--- config.mk ---
export PLATFORM = ihp-sg13g2
export DESIGN_NAME = inst_encoder
export DESIGN_NICKNAME = d
export VERILOG_FILES = /design/src/rtl/inst_encoder.sv
export SDC_FILE = /design/constraint.sdc
export NUM_CORES = 1
export LEC_CHECK = 0
export BUFFER_PORTS_ARGS = -buffer_cell sg13g2_buf_2
export CAP_MARGIN = 20
export CORE_UTILIZATION = 40
export CTS_CLUSTER_DIAMETER = 30
export DETAILED_ROUTE_END_ITERATION = 8
export GPL_ROUTABILITY_DRIVEN = 0
export PLACE_DENSITY = 0.61
export RECOVER_POWER = 100
export SYNTH_ARGS = -nofsm -noshare
export SYNTH_HDL_FRONTEND = slang
export SYNTH_SLANG_ARGS = --single-unit
--- constraint.sdc ---
create_clock -name clk -period 2.3 [get_ports clk]
set_clock_uncertainty 0.2 [all_clocks]
set_input_delay 0.575 -clock clk [delete_from_list [all_inputs] [get_ports clk]]
set_output_delay 0.575 -clock clk [all_outputs]
set_load 0.01 [all_outputs]
--- src/rtl/inst_encoder.sv ---
// RV32 instruction-word builder: validates and encodes one request per cycle into
// a 2-entry output FIFO; illegal requests are dropped and reported via err_* outputs.
module inst_encoder #(
  parameter int CNT_WIDTH = 16
) (
  input  logic                 clk,
  input  logic                 rst,
  input  logic                 in_valid,
  output logic                 in_ready,
  input  logic [2:0]           in_fmt,
  input  logic [6:0]           in_op,
  input  logic [2:0]           in_funct3,
  input  logic [6:0]           in_funct7,
  input  logic [4:0]           in_rd,
  input  logic [4:0]           in_rs1,
  input  logic [4:0]           in_rs2,
  input  logic [31:0]          in_imm,
  output logic                 out_valid,
  input  logic                 out_ready,
  output logic [31:0]          out_instr,
  output logic                 err_pulse,
  output logic [2:0]           err_code,
  output logic [CNT_WIDTH-1:0] emit_count,
  output logic [CNT_WIDTH-1:0] err_count
);
  logic [31:0]          mem_q [2];
  logic [31:0]          mem_d [2];
  logic                 wr_ptr_q, wr_ptr_d, rd_ptr_q, rd_ptr_d;
  logic [1:0]           count_q, count_d;
  logic                 alive_q, alive_d;
  logic                 err_pulse_q, err_pulse_d;
  logic [2:0]           err_code_q, err_code_d;
  logic [CNT_WIDTH-1:0] emit_q, emit_d, errc_q, errc_d;

  logic signed [31:0] simm;
  logic [2:0]         chk_code;
  logic [31:0]        word;
  logic               accept, push, pop;

  // alive_q keeps in_ready low during reset and rises on the first edge after release
  assign in_ready   = alive_q & (count_q != 2'd2);
  assign out_valid  = (count_q != 2'd0);
  assign out_instr  = out_valid ? mem_q[rd_ptr_q] : 32'd0;
  assign err_pulse  = err_pulse_q;
  assign err_code   = err_code_q;
  assign emit_count = emit_q;
  assign err_count  = errc_q;

  always_comb begin
    simm     = $signed(in_imm);
    chk_code = 3'd0;
    case (in_fmt)
      3'd0: chk_code = 3'd0;
      3'd1, 3'd2:
        if (simm < -32'sd2048 || simm > 32'sd2047) chk_code = 3'd2;
      3'd3:
        if (simm < -32'sd4096 || simm > 32'sd4094) chk_code = 3'd2;
        else if (in_imm[0])                        chk_code = 3'd3;
      3'd4:
        if (in_imm[11:0] != 12'd0) chk_code = 3'd4;
      3'd5:
        if (simm < -32'sd1048576 || simm > 32'sd1048574) chk_code = 3'd2;
        else if (in_imm[0])                              chk_code = 3'd3;
      default: chk_code = 3'd1;
    endcase
  end

  always_comb begin
    word = 32'd0;
    case (in_fmt)
      3'd0: word = {in_funct7, in_rs2, in_rs1, in_funct3, in_rd, in_op};
      3'd1: word = {in_imm[11:0], in_rs1, in_funct3, in_rd, in_op};
      3'd2: word = {in_imm[11:5], in_rs2, in_rs1, in_funct3, in_imm[4:0], in_op};
      3'd3: word = {in_imm[12], in_imm[10:5], in_rs2, in_rs1, in_funct3,
                    in_imm[4:1], in_imm[11], in_op};
      3'd4: word = {in_imm[31:12], in_rd, in_op};
      3'd5: word = {in_imm[20], in_imm[10:1], in_imm[11], in_imm[19:12], in_rd, in_op};
      default: word = 32'd0;
    endcase
  end

  always_comb begin
    accept      = in_valid & in_ready;
    push        = accept & (chk_code == 3'd0);
    pop         = out_valid & out_ready;
    mem_d       = mem_q;
    wr_ptr_d    = wr_ptr_q;
    rd_ptr_d    = rd_ptr_q;
    count_d     = count_q;
    alive_d     = 1'b1;
    err_pulse_d = 1'b0;
    err_code_d  = err_code_q;
    emit_d      = emit_q;
    errc_d      = errc_q;
    if (push) begin
      mem_d[wr_ptr_q] = word;
      wr_ptr_d        = ~wr_ptr_q;
    end
    if (pop) rd_ptr_d = ~rd_ptr_q;
    if (push && !pop)      count_d = count_q + 2'd1;
    else if (!push && pop) count_d = count_q - 2'd1;
    if (accept && chk_code != 3'd0) begin
      err_pulse_d = 1'b1;
      err_code_d  = chk_code;
      if (errc_q != '1) errc_d = errc_q + 1'b1;
    end
    if (pop && emit_q != '1) emit_d = emit_q + 1'b1;
  end

  always_ff @(posedge clk or negedge rst) begin
    if (!rst) begin
      mem_q[0]    <= 32'd0;
      mem_q[1]    <= 32'd0;
      wr_ptr_q    <= 1'b0;
      rd_ptr_q    <= 1'b0;
      count_q     <= 2'd0;
      alive_q     <= 1'b0;
      err_pulse_q <= 1'b0;
      err_code_q  <= 3'd0;
      emit_q      <= '0;
      errc_q      <= '0;
    end else begin
      mem_q       <= mem_d;
      wr_ptr_q    <= wr_ptr_d;
      rd_ptr_q    <= rd_ptr_d;
      count_q     <= count_d;
      alive_q     <= alive_d;
      err_pulse_q <= err_pulse_d;
      err_code_q  <= err_code_d;
      emit_q      <= emit_d;
      errc_q      <= errc_d;
    end
  end
endmodule
==> flow_summary.html, run 1 <==
<table>
<tr><th>Metric</th><th>Value</th></tr>
<tr><th colspan="2">Finish</th></tr>
<tr><td>Final Core Density</td><td>around half</td></tr>
<tr><td>Antenna diodes</td><td>0</td></tr>
<tr><td>Design area</td><td>approximately 13000 sq um</td></tr>
<tr><td>Area Growth Syn to Fin</td><td>22.1%</td></tr>
<tr><td>Layout Nets</td><td>952</td></tr>
<tr><td>Number of inserted filler cells in the final layout</td><td>roughly 1600</td></tr>
<tr><td>Share of cells above drive strength 1</td><td>11.4%</td></tr>
<tr><th colspan="2">Die</th></tr>
<tr><td>Count of pins on the block boundary</td><td>between 100 and 150</td></tr>
<tr><td>X dimension of the die</td><td>between 150 and 200 um</td></tr>
<tr><td>Number of rows created at floorplan</td><td>43</td></tr>
<tr><td>Tap Cells</td><td>0</td></tr>
<tr><td>Effective utilization at floorplan</td><td>40.7%</td></tr>
<tr><td>Height of the chip</td><td>200 um</td></tr>
<tr><td>Core ar.</td><td>26700 sq um</td></tr>
<tr><td>Die Area</td><td>39900 sq um</td></tr>
<tr><th colspan="2">Logic synthesis</th></tr>
<tr><td>Number of flip-flops and latches in the synthesized netlist</td><td>105</td></tr>
<tr><td>Per-instance average area after synthesis</td><td>16.8 sq um</td></tr>
<tr><td>Post-synthesis instance area</td><td>between 10000 and 15000 sq um</td></tr>
<tr><td>Xor and xnor area share after synthesis</td><td>2.27%</td></tr>
<tr><td>Ys flop type</td><td>dfrbpq_1</td></tr>
<tr><td>Combinational family with the most area after synthesis</td><td>simple AND/OR/NAND/NOR gates</td></tr>
<tr><td>Mapped Cells</td><td>646</td></tr>
<tr><td>Complex-gate fraction of the synthesized area</td><td>12.6%</td></tr>
<tr><td>Simple-gate area share of the yosys netlist</td><td>21.6%</td></tr>
<tr><td>Syn. warnings</td><td>1</td></tr>
<tr><td>Number of library cell types mapped by synthesis</td><td>31</td></tr>
<tr><td>Multiplexer share of the synthesized area</td><td>11.0%</td></tr>
<tr><td>Fraction of the yosys area taken by sequential cells</td><td>47.4%</td></tr>
<tr><td>Net Count, Synth</td><td>717</td></tr>
<tr><th colspan="2">Clock tree</th></tr>
<tr><td>Num CTS Buffers</td><td>17</td></tr>
<tr><td>Number of buffers inserted for hold repair after clock tree synthesis</td><td>0</td></tr>
<tr><td>Number of sinks driven by the clock tree</td><td>roughly 110</td></tr>
<tr><td>Clock Tree Root</td><td>buf_8</td></tr>
<tr><td>Clock slew at reported path FFs</td><td>0.03 ns</td></tr>
<tr><td>Level count of the clock H-tree</td><td>4</td></tr>
<tr><td>Clock latency of the later-clocked register in the worst-skew pair</td><td>0.30 ns</td></tr>
<tr><td>CTS-repair resized insts</td><td>0</td></tr>
<tr><td>CTS tree</td><td>built</td></tr>
<tr><td>Bufs on Longest Clock Path</td><td>2</td></tr>
<tr><td>Setup Fix Bufs, Post-CTS</td><td>0</td></tr>
<tr><th colspan="2">STA</th></tr>
<tr><td># setup viols final</td><td>0</td></tr>
<tr><td>Final worst hold slack</td><td>0.0919 ns</td></tr>
<tr><td>Unrepaired setup endpoints after global routing</td><td>false</td></tr>
<tr><td>Max-fanout violation count</td><td>1</td></tr>
<tr><td>Share of the cycle needed by the critical path after routing</td><td>94.9%</td></tr>
<tr><td>Setup TNS after final layout</td><td>0 ns</td></tr>
<tr><td>Max Clk Rate</td><td>0.458 GHz</td></tr>
<tr><td>Setup slack after layout</td><td>around 0.12 ns</td></tr>
<tr><td>Number of hold-slack violations in the final timing report</td><td>0</td></tr>
<tr><td>Final critical delay including setup and external delays</td><td>2.18 ns</td></tr>
<tr><td>Transition at the pin with the smallest max-transition slack</td><td>slightly above 0.3 ns</td></tr>
<tr><td>Normalized max-slew margin</td><td>87.9%</td></tr>
<tr><td>Max-slew violation count</td><td>0</td></tr>
<tr><th colspan="2">Drt</th></tr>
<tr><td>Via/cell ratio</td><td>6.42</td></tr>
<tr><td>Detailed-route via count</td><td>5689</td></tr>
<tr><td>Wire length the detailed router placed on Metal2</td><td>around 13 mm</td></tr>
<tr><td>Length of the first detailed-routing pass in iterations</td><td>5</td></tr>
<tr><td>Metal4 routed wirelength</td><td>around 710 um</td></tr>
<tr><td>Final routed wirelength across all metal layers</td><td>25.8 mm</td></tr>
<tr><td>Post-route DRC</td><td>0</td></tr>
<tr><td>Routed WL per cell</td><td>slightly below 30 um</td></tr>
<tr><td>Number of nets still failing antenna checks after routing</td><td>0</td></tr>
<tr><td>Detailed-routed wire length on Metal3</td><td>12.2 mm</td></tr>
<tr><td>Number of violations reported at the end of detailed-routing iteration 0</td><td>315</td></tr>
<tr><td>Max layer used</td><td>Metal4</td></tr>
<tr><th colspan="2">Global routing</th></tr>
<tr><td>Overall Global Routing Usage</td><td>8.64%</td></tr>
<tr><td>Antenna violations before repair</td><td>0</td></tr>
<tr><td>Largest net degree at the start of global routing</td><td>17</td></tr>
<tr><td>Global-route wire length before repair</td><td>39.8 mm</td></tr>
<tr><td>Overall overflow remaining after global route</td><td>0</td></tr>
<tr><td>Vias in the first global route</td><td>5948</td></tr>
<tr><th colspan="2">Min path</th></tr>
<tr><td>Worst min-delay path class</td><td>register to register</td></tr>
<tr><td>Hold EP</td><td>emit_count[14]$_DFFE_PN0P_</td></tr>
<tr><td>HP Start</td><td>emit_count[14]$_DFFE_PN0P_</td></tr>
<tr><td>Cell count of the worst hold path</td><td>1</td></tr>
<tr><th colspan="2">Worst setup path</th></tr>
<tr><td>Nature of the critical path endpoint</td><td>register</td></tr>
<tr><td>Maximum net fanout on the critical path</td><td>6</td></tr>
<tr><td>CP Data Required Time</td><td>2.28 ns</td></tr>
<tr><td>FF-to-FF setup slack</td><td>0.41 ns</td></tr>
<tr><td>Startpoint of the worst register-to-register path</td><td>err_count[6]$_DFFE_PN0P_</td></tr>
<tr><td>Arr. time, crit path</td><td>2.17 ns</td></tr>
<tr><td>Worst setup path category</td><td>input pin to register</td></tr>
<tr><td>Reg2reg end</td><td>err_count[5]$_DFFE_PN0P_</td></tr>
<tr><td>Cells on worst reg2reg path</td><td>8</td></tr>
<tr><td>Category of the worst setup path launch point</td><td>input pin</td></tr>
<tr><th colspan="2">Placed design</th></tr>
<tr><td>Half-perimeter wire length after detailed placement</td><td>between 20 and 25 mm</td></tr>
<tr><td>Cell area after placement</td><td>~13000 sq um</td></tr>
<tr><td>Worst slack at placement</td><td>-0.168 ns</td></tr>
<tr><td>Number of buffers inserted by port buffering</td><td>140</td></tr>
<tr><th colspan="2">Power and ir drop</th></tr>
<tr><td>Pleak</td><td>0.907 uW</td></tr>
<tr><td>Power density normalized to cell area</td><td>499 nW/um^2</td></tr>
<tr><td>IR drop worst, VDD</td><td>0.00710 V</td></tr>
<tr><th colspan="2">Run status</th></tr>
<tr><td>Outcome</td><td>finished with violations</td></tr>
<tr><td>Failing checks</td><td>fanout limit</td></tr>
<tr><th colspan="2">Flow run</th></tr>
<tr><td>Max-capacitance violation count</td><td>0</td></tr>
</table>
==> cell families after synthesis <==
logic type / Yosys count
xor+xnor: 17
mux: 66
simple gates: 260
compound gates: 139
flops: 105
buf+inv: 58
other cells: 1
==> cell usage in the layout, fill, tap and decap left out, types with 19 or more instances in the layout <==
master | synthesis | routed
nor2b_1 | 20 | 20
nand3_1 | 22 | 22
nor2_1 | 27 | 26
buf_1 | 25 | 179
mux2_1 | 66 | 66
nand2b_1 | 36 | 36
nand4_1 | 21 | 21
o21ai_1 | 60 | 60
buf_2 | 9 | 74
a21oi_1 | 42 | 42
inv_1 | 13 | 20
nand2_1 | 62 | 62
a22oi_1 | 19 | 19
dfrbpq_1 | 105 | 105
==> flip-flops by register name, indices dropped and copies added, names as in the netlist <==
register    flops
rd_ptr_q        1
err_pulse       1
emit_count     16
err_count      16
err_code        3
alive_q         1
count_q         2
wr_ptr_q        1
mem_q          64
==> metrics by stage <==
step                cells  total power, uW
detailed placement    862             5120
floorplan             646             4480
finish                886             6610
global route          886             6920
CTS                   886             6730
global placement      862             5080
==> routing by layer <==
layer,GRT usage (%),up-vias
Metal1,-,2842
Metal5,0,-
Metal4,0.0111,0
Metal2,21.0,2691
Metal3,14.2,156
==> worst max path at each step <==
stage | from | end | slack (ns) | cells after the start
2_1_floorplan | in_imm[11] | mem_q[63]$_DFFE_PN0P_ | 0.12 | 11
3_3_place_gp | in_imm[16] | mem_q[19]$_DFFE_PN0P_ | -0.12 | 9
3_5_place_dp | in_imm[16] | mem_q[12]$_DFFE_PN0P_ | -0.17 | 9
4_1_cts | count_q[0]$_DFFE_PN0P_ | out_instr[23] | 0.1 | 5
5_1_grt | in_imm[16] | mem_q[4]$_DFFE_PN0P_ | 0.03 | 10
6_report | in_imm[27] | mem_q[0]$_DFFE_PN0P_ | 0.12 | 11
==> layout make-up <==
class / count / area, sq um / area share (%)
tie: 1 / 7.26 / 0.0548
inverter: 14 / 78.0 / 0.589
multi-input combinational: 482 / 5150 / 38.9
timing repair buffer: 260 / 2080 / 15.7
clock inverter: 7 / 38.1 / 0.288
clock buffer: 17 / 749 / 5.66
sequential: 105 / 5140 / 38.8
==> cell usage after synthesis, types with 11 or more instances <==
| cell | n | share of area [%] |
|---|---|---|
| nor2_1 | 27 | 1.8 |
| a21oi_1 | 42 | 3.5 |
| buf_1 | 25 | 1.7 |
| nand2_1 | 62 | 4.1 |
| a22oi_1 | 19 | 1.9 |
| o21ai_1 | 60 | 5.0 |
| inv_1 | 13 | 0.65 |
| nor3_1 | 14 | 1.2 |
| nand4_1 | 21 | 2.1 |
| or2_1 | 11 | 0.92 |
| nand3_1 | 22 | 1.8 |
| dfrbpq_1 | 105 | 47 |
| nand2b_1 | 36 | 3.0 |
| a21o_1 | 16 | 1.9 |
| and2_1 | 14 | 1.2 |
| nor2b_1 | 20 | 1.7 |
| xnor2_1 | 14 | 1.9 |
| mux2_1 | 66 | 11 |
| nor4_1 | 18 | 1.8 |
==> where the power goes <==
group          switching [uW]  internal, uW
Combinational             709           702
Clock                     539          1050
Sequential                260          3340
==> worst max-delay path: stages <==
cell,delay (ns)
buf_2,0.07
nor4_1,0.21
nand3_1,0.16
buf_4,0.11
nor4_1,0.16
nor3_1,0.11
nor3_2,0.14
nand4_1,0.18
buf_4,0.15
buf_2,0.13
mux2_1,0.16
Note: power is estimated with default switching activity, not from simulation.
==> inputs of run 2 (changes only) <==
--- a/config.mk
+++ b/config.mk
@@ -7,11 +7,11 @@
 export LEC_CHECK = 0
 export BUFFER_PORTS_ARGS = -buffer_cell sg13g2_buf_2
 export CAP_MARGIN = 20
-export CORE_UTILIZATION = 40
+export CORE_UTILIZATION = 55
 export CTS_CLUSTER_DIAMETER = 30
 export DETAILED_ROUTE_END_ITERATION = 8
 export GPL_ROUTABILITY_DRIVEN = 0
-export PLACE_DENSITY = 0.61
+export PLACE_DENSITY = 0.8
 export RECOVER_POWER = 100
 export SYNTH_ARGS = -nofsm -noshare
 export SYNTH_HDL_FRONTEND = slang
==> run 2 against run 1 <==
Net effect: routed wire length fell by 3.4%; first-iteration DRC count grew 8.3%; critical endpoint is now mem_q[4]$_DFFE_PN0P_; register-to-register slack got worse by 0.23 ns; critical path type unchanged; the flow still finishes with violations (fanout limit); highest routed layer is now Metal5; fmax rose by 1.4%; largest cell class unchanged.
==> flow_summary.html, run 2 (synthesis results as in run 1) <==
<table>
<tr><th>Metric</th><th>Value</th></tr>
<tr><th colspan="2">Run status</th></tr>
<tr><td>Outcome</td><td>finished with violations</td></tr>
<tr><td>Failing checks</td><td>fanout limit</td></tr>
<tr><th colspan="2">Clock tree</th></tr>
<tr><td>Number of sinks driven by the clock tree</td><td>105</td></tr>
<tr><td>Num CTS Buffers</td><td>17</td></tr>
<tr><td>Clock slew at reported path FFs</td><td>0.03 ns</td></tr>
<tr><td>Level count of the clock H-tree</td><td>4</td></tr>
<tr><td>Clock Tree Root</td><td>buf_8</td></tr>
<tr><td>CTS-repair resized insts</td><td>0</td></tr>
<tr><td>Bufs on Longest Clock Path</td><td>2</td></tr>
<tr><td>Number of buffers inserted for hold repair after clock tree synthesis</td><td>0</td></tr>
<tr><td>Clock latency of the later-clocked register in the worst-skew pair</td><td>roughly 0.3 ns</td></tr>
<tr><td>CTS tree</td><td>built</td></tr>
<tr><td>Setup Fix Bufs, Post-CTS</td><td>0</td></tr>
<tr><th colspan="2">Drt</th></tr>
<tr><td>Detailed-routed wire length on Metal3</td><td>11.4 mm</td></tr>
<tr><td>Via/cell ratio</td><td>6.48</td></tr>
<tr><td>Final routed wirelength across all metal layers</td><td>24.9 mm</td></tr>
<tr><td>Wire length the detailed router placed on Metal2</td><td>about 13 mm</td></tr>
<tr><td>Post-route DRC</td><td>0</td></tr>
<tr><td>Routed WL per cell</td><td>28.6 um</td></tr>
<tr><td>Metal4 routed wirelength</td><td>914 um</td></tr>
<tr><td>Number of nets still failing antenna checks after routing</td><td>0</td></tr>
<tr><td>Length of the first detailed-routing pass in iterations</td><td>4</td></tr>
<tr><td>Detailed-route via count</td><td>5641</td></tr>
<tr><td>Number of violations reported at the end of detailed-routing iteration 0</td><td>341</td></tr>
<tr><th colspan="2">Global routing</th></tr>
<tr><td>Antenna violations before repair</td><td>0</td></tr>
<tr><td>Vias in the first global route</td><td>5845</td></tr>
<tr><td>Overall Global Routing Usage</td><td>10.9%</td></tr>
<tr><td>Overall overflow remaining after global route</td><td>0</td></tr>
<tr><td>Largest net degree at the start of global routing</td><td>17</td></tr>
<tr><td>Global-route wire length before repair</td><td>38.7 mm</td></tr>
<tr><th colspan="2">Die</th></tr>
<tr><td>Height of the chip</td><td>175 um</td></tr>
<tr><td>Effective utilization at floorplan</td><td>56.9%</td></tr>
<tr><td>Tap Cells</td><td>0</td></tr>
<tr><td>X dimension of the die</td><td>~180 um</td></tr>
<tr><td>Count of pins on the block boundary</td><td>141</td></tr>
<tr><td>Core ar.</td><td>19100 sq um</td></tr>
<tr><td>Die Area</td><td>30800 sq um</td></tr>
<tr><td>Number of rows created at floorplan</td><td>36</td></tr>
<tr><th colspan="2">STA</th></tr>
<tr><td>Final worst hold slack</td><td>0.0903 ns</td></tr>
<tr><td>Normalized max-slew margin</td><td>between 80% and 90%</td></tr>
<tr><td>Transition at the pin with the smallest max-transition slack</td><td>around 0.37 ns</td></tr>
<tr><td>Max-slew violation count</td><td>0</td></tr>
<tr><td>Setup TNS after final layout</td><td>0 ns</td></tr>
<tr><td>Final critical delay including setup and external delays</td><td>2.15 ns</td></tr>
<tr><td>Max Clk Rate</td><td>0.465 GHz</td></tr>
<tr><td>Max-fanout violation count</td><td>1</td></tr>
<tr><td># setup viols final</td><td>0</td></tr>
<tr><td>Number of hold-slack violations in the final timing report</td><td>0</td></tr>
<tr><td>Share of the cycle needed by the critical path after routing</td><td>slightly above 90%</td></tr>
<tr><td>Unrepaired setup endpoints after global routing</td><td>false</td></tr>
<tr><th colspan="2">Worst setup path</th></tr>
<tr><td>Setup crit end</td><td>mem_q[4]$_DFFE_PN0P_</td></tr>
<tr><td>Arr. time, crit path</td><td>2.13 ns</td></tr>
<tr><td>FF-to-FF setup slack</td><td>approximately 0.18 ns</td></tr>
<tr><td>CP Data Required Time</td><td>between 2 and 2.5 ns</td></tr>
<tr><td>Worst Setup SP</td><td>in_imm[19]</td></tr>
<tr><td>Maximum net fanout on the critical path</td><td>7</td></tr>
<tr><td>Startpoint of the worst register-to-register path</td><td>err_count[1]$_DFFE_PN0P_</td></tr>
<tr><td>Nature of the critical path endpoint</td><td>register</td></tr>
<tr><td>Category of the worst setup path launch point</td><td>input pin</td></tr>
<tr><td>Worst setup path category</td><td>input pin to register</td></tr>
<tr><td>Reg2reg end</td><td>err_count[2]$_DFFE_PN0P_</td></tr>
<tr><td>Cells on worst reg2reg path</td><td>8</td></tr>
<tr><th colspan="2">Min path</th></tr>
<tr><td>Worst min-delay path class</td><td>register to register</td></tr>
<tr><th colspan="2">Finish</th></tr>
<tr><td>Final Core Density</td><td>68.7%</td></tr>
<tr><td>Most frequent standard cell in the layout excluding fill and tap cells</td><td>buf_1</td></tr>
<tr><td>Share of cells above drive strength 1</td><td>11.0%</td></tr>
<tr><td>Antenna diodes</td><td>0</td></tr>
<tr><td>Layout Nets</td><td>roughly 940</td></tr>
<tr><td>Number of flip-flops in the largest register</td><td>64</td></tr>
<tr><td>Most flop-heavy register</td><td>mem_q</td></tr>
<tr><td>Area Growth Syn to Fin</td><td>20.8%</td></tr>
<tr><td>Most frequent cells in the layout</td><td>168 x buf_1, 105 x dfrbpq_1, 73 x buf_2, 66 x mux2_1, 62 x nand2_1</td></tr>
<tr><th colspan="2">Power and ir drop</th></tr>
<tr><td>Power density normalized to cell area</td><td>approximately 500 nW/um^2</td></tr>
<tr><td>Pleak</td><td>0.449 uW</td></tr>
<tr><td>Total chip power</td><td>about 6600 uW</td></tr>
<tr><td>IR drop worst, VDD</td><td>about 0.015 V</td></tr>
<tr><th colspan="2">Placed design</th></tr>
<tr><td>Number of buffers inserted by port buffering</td><td>between 100 and 150</td></tr>
<tr><td>Half-perimeter wire length after detailed placement</td><td>20.0 mm</td></tr>
<tr><th colspan="2">Flow run</th></tr>
<tr><td>Max-capacitance violation count</td><td>0</td></tr>
</table>
-- run 2: cell count changes in the layout (fill, tap and decap cells not counted), sizes merged --
cell / previous run / this run
buf: 277 / 262
-- run 2: worst min-delay path by stage --
stage                                    from                   endpoint  slack (ns)  cells after the start
floorplan                wr_ptr_q$_DFFE_PN0P_       wr_ptr_q$_DFFE_PN0P_        0.07                      1
global placement    emit_count[9]$_DFFE_PN0P_  emit_count[9]$_DFFE_PN0P_        0.08                      1
detailed placement  emit_count[5]$_DFFE_PN0P_  emit_count[5]$_DFFE_PN0P_        0.09                      1
CTS                 emit_count[2]$_DFFE_PN0P_  emit_count[2]$_DFFE_PN0P_         0.1                      1
global route        emit_count[9]$_DFFE_PN0P_  emit_count[9]$_DFFE_PN0P_        0.11                      1
finish              emit_count[9]$_DFFE_PN0P_  emit_count[9]$_DFFE_PN0P_        0.09                      1
-- run 2: per-layer routing --
| metal | vias up | GRT usage, % | part of all wire, % |
|---|---|---|---|
| Metal1 | 2817 | - | - |
| Metal4 | 2 | 0.161 | 3.7 |
| Metal2 | 2638 | 27.0 | 50 |
| Metal3 | 184 | 17.3 | 46 |
| Metal5 | - | 0 | 0.016 |
-- run 2: final cells by class --
cell class	instances	area, sq um
flip-flops and latches	105	5140
clock buffers	17	749
repair buffers	245	1940
fillers	949	5970
tie cells	1	7.26
multi-input cells	482	5150
inverters	14	78.0
clock inverters	7	38.1
-- run 2: per-stage QoR --
stage	worst slack, ns	std cells	instance area [sq um]
after detailed placement	-0.0840	847	12500
after global placement	-0.0311	847	12500
final	0.148	871	13100
after CTS	0.213	871	13300
after global routing	0.0242	871	13100
after floorplan	0.118	646	10800
-- run 2: worst max-delay path, stage by stage --
cell and delay (ns):
buf_1 0.08, nand4_1 0.19, or2_1 0.21, o21ai_1 0.13, a221oi_1 0.11, buf_1 0.10, nor3_2 0.10, nand4_1 0.17
buf_4 0.15, buf_1 0.16, mux2_1 0.17
-- run 2: report_power, final --
| group | switching [uW] | total, uW | internal, uW |
|---|---|---|---|
| logic | 724 | 1420 | 692 |
| clock network | 532 | 1580 | 1050 |
| registers | 267 | 3610 | 3340 |
| total | 1520 | 6610 | 5090 |
